===== src/rtl/alu_arbiter.sv =====
// ---------------------------------------------------------------------------
// alu_arbiter
//   Shares one multi-cycle ALU between two requesters. An idle arbiter accepts
//   one request (round-robin on contention), launches the ALU with a one-cycle
//   start pulse, waits for alu_done or a timeout, then returns a one-cycle
//   response tagged with the requester id.
//
// Ports
//   clk, rst                       clock, synchronous active-high reset
//   reqN_valid / reqN_ready        request handshake (ready only in IDLE)
//   reqN_op / reqN_a / reqN_b      opcode and operands of requester N
//   alu_start                      one-cycle launch pulse to the ALU
//   alu_op / alu_a / alu_b         captured operation, stable while outstanding
//   alu_done / alu_result          ALU completion and result
//   rsp_valid                      one-cycle response pulse
//   rsp_id / rsp_data / rsp_err    response fields, held between responses
//   busy                           arbiter not in IDLE
// ---------------------------------------------------------------------------
module alu_arbiter #(
  parameter int unsigned TIMEOUT = 255  // legal range 1..255
) (
  input  logic       clk,
  input  logic       rst,
  input  logic       req0_valid,
  output logic       req0_ready,
  input  logic [2:0] req0_op,
  input  logic [7:0] req0_a,
  input  logic [7:0] req0_b,
  input  logic       req1_valid,
  output logic       req1_ready,
  input  logic [2:0] req1_op,
  input  logic [7:0] req1_a,
  input  logic [7:0] req1_b,
  output logic       alu_start,
  output logic [2:0] alu_op,
  output logic [7:0] alu_a,
  output logic [7:0] alu_b,
  input  logic       alu_done,
  input  logic [7:0] alu_result,
  output logic       rsp_valid,
  output logic       rsp_id,
  output logic [7:0] rsp_data,
  output logic       rsp_err,
  output logic       busy
);

  // Counter value in the last WAIT cycle that may still see alu_done.
  localparam logic [7:0] LAST_WAIT = 8'(TIMEOUT - 1);

  typedef enum logic [1:0] {S_IDLE, S_ISSUE, S_WAIT, S_RESP} state_e;

  state_e     state_q, state_d;
  logic       last_grant_q;
  logic       grant_q;      // requester owning the outstanding operation
  logic [2:0] op_q;
  logic [7:0] a_q, b_q;
  logic [7:0] cnt_q;
  logic       rsp_id_q, rsp_err_q;
  logic [7:0] rsp_data_q;

  logic any_valid, grant_sel, accept, wait_tmo;

  assign any_valid = req0_valid | req1_valid;
  // On contention the requester that was not granted last time wins.
  assign grant_sel = (req0_valid && req1_valid) ? ~last_grant_q : req1_valid;
  assign accept    = (state_q == S_IDLE) && !rst && any_valid;
  // alu_done takes priority over the timeout in the same cycle.
  assign wait_tmo  = (state_q == S_WAIT) && !alu_done && (cnt_q == LAST_WAIT);

  // State register
  always_ff @(posedge clk) begin
    // NOTE: clocked state uses non-blocking assignments so every register
    // samples pre-edge values regardless of process evaluation order.
    if (rst) state_q <= S_IDLE;
    else     state_q <= state_d;
  end

  // Next-state logic
  always_comb begin
    // NOTE: default assignment first so no path leaves state_d unassigned,
    // which would otherwise infer a latch.
    state_d = state_q;
    unique case (state_q)
      S_IDLE:  if (any_valid) state_d = S_ISSUE;
      S_ISSUE: state_d = S_WAIT;
      S_WAIT:  if (alu_done || wait_tmo) state_d = S_RESP;
      S_RESP:  state_d = S_IDLE;
      default: state_d = S_IDLE;
    endcase
  end

  // Output logic; every output is forced low while reset is asserted.
  always_comb begin
    req0_ready = accept & ~grant_sel;
    req1_ready = accept &  grant_sel;
    alu_start  = 1'b0;
    alu_op     = '0;
    alu_a      = '0;
    alu_b      = '0;
    rsp_valid  = 1'b0;
    rsp_id     = 1'b0;
    rsp_data   = '0;
    rsp_err    = 1'b0;
    busy       = 1'b0;
    if (!rst) begin
      busy      = (state_q != S_IDLE);
      alu_start = (state_q == S_ISSUE);
      rsp_valid = (state_q == S_RESP);
      rsp_id    = rsp_id_q;
      rsp_data  = rsp_data_q;
      rsp_err   = rsp_err_q;
      if (state_q != S_IDLE) begin
        alu_op = op_q;
        alu_a  = a_q;
        alu_b  = b_q;
      end
    end
  end

  // Holding registers, timeout counter and response registers
  always_ff @(posedge clk) begin
    if (rst) begin
      last_grant_q <= 1'b1;  // requester 0 wins the first contention
      grant_q      <= 1'b0;
      op_q         <= '0;
      a_q          <= '0;
      b_q          <= '0;
      cnt_q        <= '0;
      rsp_id_q     <= 1'b0;
      rsp_data_q   <= '0;
      rsp_err_q    <= 1'b0;
    end else begin
      if (accept) begin
        grant_q      <= grant_sel;
        last_grant_q <= grant_sel;
        op_q         <= grant_sel ? req1_op : req0_op;
        a_q          <= grant_sel ? req1_a  : req0_a;
        b_q          <= grant_sel ? req1_b  : req0_b;
      end
      if (state_q == S_ISSUE) cnt_q <= '0;
      if (state_q == S_WAIT) begin
        if (alu_done) begin
          rsp_id_q   <= grant_q;
          rsp_data_q <= alu_result;
          rsp_err_q  <= 1'b0;
        end else if (wait_tmo) begin
          rsp_id_q   <= grant_q;
          rsp_data_q <= '0;
          rsp_err_q  <= 1'b1;
        end else begin
          // Never wraps: WAIT is left once the count hits LAST_WAIT.
          cnt_q <= cnt_q + 8'd1;
        end
      end
    end
  end

endmodule


===== config.mk =====
export PLATFORM = asap7
export DESIGN_NAME = alu_arbiter
export DESIGN_NICKNAME = d
export VERILOG_FILES = /design/src/rtl/alu_arbiter.sv
export SDC_FILE = /design/constraint.sdc
export NUM_CORES = 1
export LEC_CHECK = 0
export ABC_AREA = 0
export BUFFER_PORTS_ARGS = -buffer_cell BUFx2_ASAP7_75t_R
export CAP_MARGIN = 25
export CORE_MARGIN = 1
export CORE_UTILIZATION = 52
export CORNER = TC
export DETAILED_ROUTE_END_ITERATION = 16
export GPL_TIMING_DRIVEN = 1
export PLACE_DENSITY = 0.91
export SYNTH_ARGS = -nofsm -noshare
export SYNTH_HDL_FRONTEND = slang
export SYNTH_SLANG_ARGS = --single-unit

===== constraint.sdc =====
# times in ps, capacitances in fF
create_clock -name clk -period 300 [get_ports clk]
set_input_delay 75 -clock clk [delete_from_list [all_inputs] [get_ports clk]]
set_output_delay 75 -clock clk [all_outputs]
set_load 1 [all_outputs]

==> metrics, run 1 <==
status complete, but fails checks; failing checks setup timing; Main synth FF type DFFHQNx1; Final Slew Violations 0; via total after detailed routing approximately 2700; Vias/cell 6.816; Power Internal 0.2634 mW; global routing usage on M3 0.1555; CTS Buffer Depth 2; Slew @ Worst Pin 98.28 ps; CTS tree built; DR pass1 iterations 2; Root Buffer BUFx2; total negative slack -122.3 ps; WHS Endpoint rsp_data_q[3]; Finish-stage setup viols 22; GRT Util Overall 0.08681; DRC viols 0; clock slew at reported path FFs 39 ps; critical path fanouts, max 5; yosys warns 1; Seq/Total Area, Yosys 0.3695; Core Box Area approximately 60 sq um; Syn Inst Count 256; FF+latch count, synth 41; synth-to-layout area growth 25.55%; Leak around 37 nW; reg-to-reg startpoint cnt_q[3]; Synth area leader DFFHQNx1; CTS buffer count 5; routability congestion estimate 0.5460; startpoint types flip-flop; die area 97.75 sq um; clock network fraction of total power 0.234; R2R Path End rsp_data_q[7]; Hold Fails Final Rpt 0; Comb pwr share 0.266; proportion of layout cells with a drive suffix above 1 0.5103; Fmax roughly 3.2 GHz; top-level I/O count 85; skew final 4.992 ps; Finished Layout Cells 397; Worst slew margin 0.6929; clock sinks 41; Post-Route Utilization 0.6862; r2r setup slk between 20 and 25 ps; Worst VDD drop roughly 2.3 mV; Diodes inserted 0; placed insts 386; r2r worst-path depth 4; Fillers 319; synthesized area per cell approximately 0.13 sq um; hold path depth 2; M2 Usage GRT 0.1810; H-tree depth 2; max-capacitance violation count 0; overall power 0.3772 mW; first-pass GRT wire length 1121 um; crit path time final 311.1 ps; Synth top cells by count 41 x DFFHQNx1, 41 x OA211x2, 33 x NOR2x1; Clock Latency Late Sink 55 ps; antenna viol nets, final 0; mapped cell area 32.35 sq um; post-synthesis async set-or-reset flop share 0; GRT Max-Usage Layer M2; WP data required 225 ps; Hold Path Class input port to flip-flop; Detail Placement HPWL ~520 um; Seq pwr share 0.500; switching fraction of total power 0.3016; critical path type flip-flop to output pin; wire per inst 1.736 um; Power Density 9286 nW/um^2; grt M4 use 0.03886; setup ws final -11.13 ps; Rows 28; die height 9.887 um; Synth area leaders DFFHQNx1 37%, OA211x2 15%, NOR2x1 8.9%, AO21x1 6.2%, NAND2x1 6.2%; Worst EP arrival roughly 240 ps; Remaining Overflow, GRT 0; Final nets 391; 1st-iter DRT viols 102; crit end category output pin; post-synth cell types 27; Final Cycle Share 1.037; post-place setup slack between 20 and 25 ps; Starting Density 0.5465; Post-Syn Nets 307; RSZ-0062 raised after global routing true; Die X ~9.9 um; Net Switching roughly 0.11 mW; final wirelength between 600 and 700 um; vias in the first global route approximately 2500; worst hold start alu_result[3]; largest net degree at the start of global routing 35; input/output buffers between 80 and 90; area share of the largest cell type after synthesis 0.3695
[registers in the layout, summed over array words and instances, names as in the netlist]
register      count
rsp_data_q        8
op_q              3
state_q           2
rsp_err_q         1
grant_q           1
rsp_id_q          1
a_q               8
b_q               8
last_grant_q      1
cnt_q             8
[logic make-up after synthesis]
family / Yosys count / synth area share
AO/OA/AOI/OAI: 88 / 0.3019
buffers and inverters: 37 / 0.07301
flip-flops: 41 / 0.3695
AND/OR/NAND/NOR: 89 / 0.2506
XOR/XNOR: 1 / 0.004957
[layer usage]
layer,part of all wire,routed length [um]
M4,0.12,83
M6,0,0
M3,0.44,306
M2,0.35,239
M7,0,0
M5,0.087,60
[power by group through the flow]
stage | registers (mW) | logic [mW] | clock network (mW)
finish | 0.189 | 0.100 | 0.0881
global route | 0.189 | 0.106 | 0.0928
CTS | 0.189 | 0.0993 | 0.0887
detailed placement | 0.196 | 0.0964 | 0
global placement | 0.196 | 0.0949 | 0
floorplan | 0.195 | 0.0751 | 0
[timing repair]
| action | CTS | global route |
|---|---|---|
| gates resized for setup | 3 | 2 |
| cloned | 0 | 1 |
| endpoints found under the setup margin | 23 | 23 |
| pin swaps | 2 | 0 |
| setup buffers | 2 | 0 |
| hold endpoints to repair | 0 | 0 |
| hold buffers | 0 | 0 |
[cell type report]
type | count | area [sq um] | share of cell area
Multi-Input combinational cell | 178 | 18.04 | 0.4440
Sequential cell | 41 | 11.97 | 0.2947
Timing Repair Buffer | 99 | 7.611 | 0.1874
Tap cell | 56 | 1.633 | 0.04020
Inverter | 15 | 0.6561 | 0.01615
Clock buffer | 6 | 0.5686 | 0.01400
Clock inverter | 2 | 0.1458 | 0.003589
[how the worst max path moves through the flow]
stage	slack, ps	start	to	depth (start not counted)
4_1_cts	-13	state_q[0]	req1_ready	4
6_report	-11	state_q[0]	req1_ready	4
2_1_floorplan	5	rst	req1_ready	5
3_5_place_dp	25	req0_valid	op_q[1]	5
3_3_place_gp	29	req1_valid	req0_ready	5
5_1_grt	-20	state_q[0]	req1_ready	4
[worst max-delay path: stages (launching register included)]
cell and delay [ps]:
DFFHQNx2 75, OA211x2 52, NAND2x2 16, NOR2x1 16, BUFx3 21
[cells in the final DEF, fill, tap and decap left out, drive strengths merged]
master and count:
BUF 105, AOI21 3, AOI211 1, AND4 3, OR2 4, OR4 3
NOR3 1, AO32 1, AO22 8, XOR2 1, DFFHQN 41, AND2 2
INV 17, OR3 6, AND3 10, NOR2 33, OA211 41, OA21 7
OR5 3, AO21 24, OAI21 3, NAND2 24
[stage by stage]
| step | area [sq um] | hold slack, ps |
|---|---|---|
| finish | 40.62 | 31.43 |
| global route | 40.62 | 29.33 |
| CTS | 40.49 | 31.34 |
| detailed placement | 39.51 | 69.04 |
| global placement | 39.51 | 69.06 |
| floorplan | 32.35 | 66.54 |
Note: power is estimated with default switching activity, not from simulation.
==> run 2: changes to the inputs <==
--- a/config.mk
+++ b/config.mk
@@ -8,6 +8,7 @@
 export ABC_AREA = 0
 export BUFFER_PORTS_ARGS = -buffer_cell BUFx2_ASAP7_75t_R
 export CAP_MARGIN = 25
+export CORE_ASPECT_RATIO = 1.25
 export CORE_MARGIN = 1
 export CORE_UTILIZATION = 52
 export CORNER = TC
==> run 2 against run 1 <==
Net effect:
- the flow still finishes with violations (setup timing)
- sequential cell count unchanged
- first-iteration DRC count decreased by 42%
- total power decreased by 1.3%
==> metrics, run 2 (synthesized netlist as in run 1, its figures left out) <==
skew final 5.199 ps (+0.2068 ps); first-pass GRT wire length 1098 um (-2.1%); routability congestion estimate 0.5481 (+0.38%); failing checks setup timing; CP cell instances AO21x1, BUFx10, NOR2x1, BUFx2; Leak 36.41 nW (-0.73%); Critical path buffers and inverters 2 (+1); CTS buffer count 5 (unchanged); crit path time final 301.6 ps (-9.576 ps); r2r worst-path depth 4 (unchanged); overall power 0.3724 mW (-1.3%); Rows 32 (+14%); Starting Density 0.5334 (-0.01314); R2R Path End rsp_data_q[1]; Finish-stage setup viols 6 (-73%); antenna viol nets, final 0 (unchanged); Worst slew margin 0.7098 (+0.01688); status complete, but fails checks; Hold Fails Final Rpt 0 (unchanged); Final Cycle Share 1.005 (-0.03192); most frequent cells in the layout 87 x BUFx2, 41 x OA211x2, 40 x DFFHQNx1; startpoint types flip-flop; Worst VDD drop 2.550 mV (+8.8%); WP data required 225 ps (about the same); r2r setup slk 23 ps (about the same); top-level I/O count 85 (unchanged); die height 10.82 um (+9.4%); Remaining Overflow, GRT 0 (unchanged); Hold Path Class input port to flip-flop; Worst EP arrival 227 ps (-10 ps); Fillers 342 (+7.2%); Power Density 9157 nW/um^2 (-1.4%); Seq. cell area 11.97 sq um (unchanged); largest net degree at the start of global routing 35 (unchanged); CP Depth 4 (unchanged); Slew @ Worst Pin 92.88 ps (-5.401 ps); vias in the first global route 2640 (+3.8%); RSZ-0062 raised after global routing true; Diodes inserted 0 (unchanged); critical path type flip-flop to output pin; worst setup path endpoint alu_b[3]; Detail Placement HPWL 524.7 um (+1.3%); largest stage delay on the critical path 73 ps (-2 ps); wire per inst 1.687 um (-2.8%); Final nets 390 (-0.26%); critical path fanouts, max 20 (+15); die area 97.97 sq um (+0.22%); Clock Latency Late Sink 54 ps (about the same); post-place setup slack 12.96 ps (-11.87 ps); Vias/cell 6.650 (-2.4%); clock sinks 41 (unchanged); Final Slew Violations 0 (unchanged); hold buffers post-CTS 0 (unchanged); setup ws final -1.550 ps (+9.576 ps); proportion of layout cells with a drive suffix above 1 0.5074 (-0.002889); Root Buffer BUFx2; H-tree depth 2 (unchanged); cell with the largest stage delay on the worst path DFFHQNx2; CP Launch Point state_q[0]; final wirelength 680 um (-1.3%); Multi-input gate area 18.04 sq um (unchanged); CTS Buffer Depth 2 (unchanged); Die X 9.055 um (-8.4%); via total after detailed routing 2680 (-0.96%); max-capacitance violation count 0 (unchanged); GRT Util Overall 0.08705 (+0.0002414); clock slew at reported path FFs 35 ps (-4 ps); CP top delay family flip-flops; commonest non-fill, non-tap cell in the layout BUFx2; DR pass1 iterations 4 (+2); Post-Route Utilization 0.6704 (-0.01577); DRC viols 0 (unchanged); reg-to-reg startpoint cnt_q[5]; crit end category output pin; Fmax 3.316 GHz (+3.2%); CTS tree built; Core Box Area 60.65 sq um (+2.5%); synth-to-layout area growth 25.69%; input/output buffers 84 (unchanged); 1st-iter DRT viols 59 (-42%)
==> run 2: changes by cell type in the layout (fill, tap and decap cells not counted), sizes merged <==
cell and delta:
BUF -1, INV -1
==> run 2: worst min path at each step <==
stage / from / to / slack, ps / cells past startpoint
final: alu_result[5] / rsp_data_q[5] / 35 / 2
after global routing: alu_result[5] / rsp_data_q[5] / 30 / 2
after CTS: alu_result[4] / rsp_data_q[4] / 34 / 2
after detailed placement: rsp_err_q / rsp_err_q / 69 / 2
after global placement: rsp_err_q / rsp_err_q / 68 / 2
after floorplan: rsp_err_q / rsp_err_q / 67 / 2
==> run 2: cell type report <==
cell class / instances / share of cell area
multi-input cells: 178 / 0.4435
flip-flops and latches: 41 / 0.2944
repair buffers: 98 / 0.1843
well taps: 64 / 0.04589
inverters: 15 / 0.01613
clock buffers: 6 / 0.01398
clock inverters: 1 / 0.001793
==> run 2: per-layer routing <==
metal,vias up,global-route usage,routed length (um)
M1,1073,-,-
M3,181,0.1839,327
M5,0,0.03391,44
M7,-,0,0
M6,0,0,0
M2,1377,0.1709,228
M4,49,0.03433,80
==> run 2: metrics by stage <==
stage	cells	area (sq um)	setup TNS [ps]	hold slack, ps
floorplan	256	32.35	0	66.54
global placement	394	39.75	0	67.77
detailed placement	394	39.75	0	69.16
CTS	403	40.59	-1.788	33.90
global route	403	40.66	-111.5	30.26
finish	403	40.66	-4.265	34.79
==> run 2: power breakdown <==
group | switching [mW] | internal, mW | leakage (nW)
Clock | 0.0515 | 0.0324 | 0.725
Sequential | 0.00978 | 0.179 | 9.18
Combinational | 0.0496 | 0.0502 | 26.5
==> run 2: repair_timing <==
item                       4_1_cts  5_1_grt
setup endpoints to repair       23       23
gates cloned                     0        0
pin swaps                        2        0
setup buffers                    2        0
resized for setup                2        2
==> run 2: worst reg2reg max path, stage by stage, from the launching register on <==
cell and delay, ps:
DFFHQNx1 68, OR4x1 49, OR5x2 70, AO21x1 50
AO22x2 38
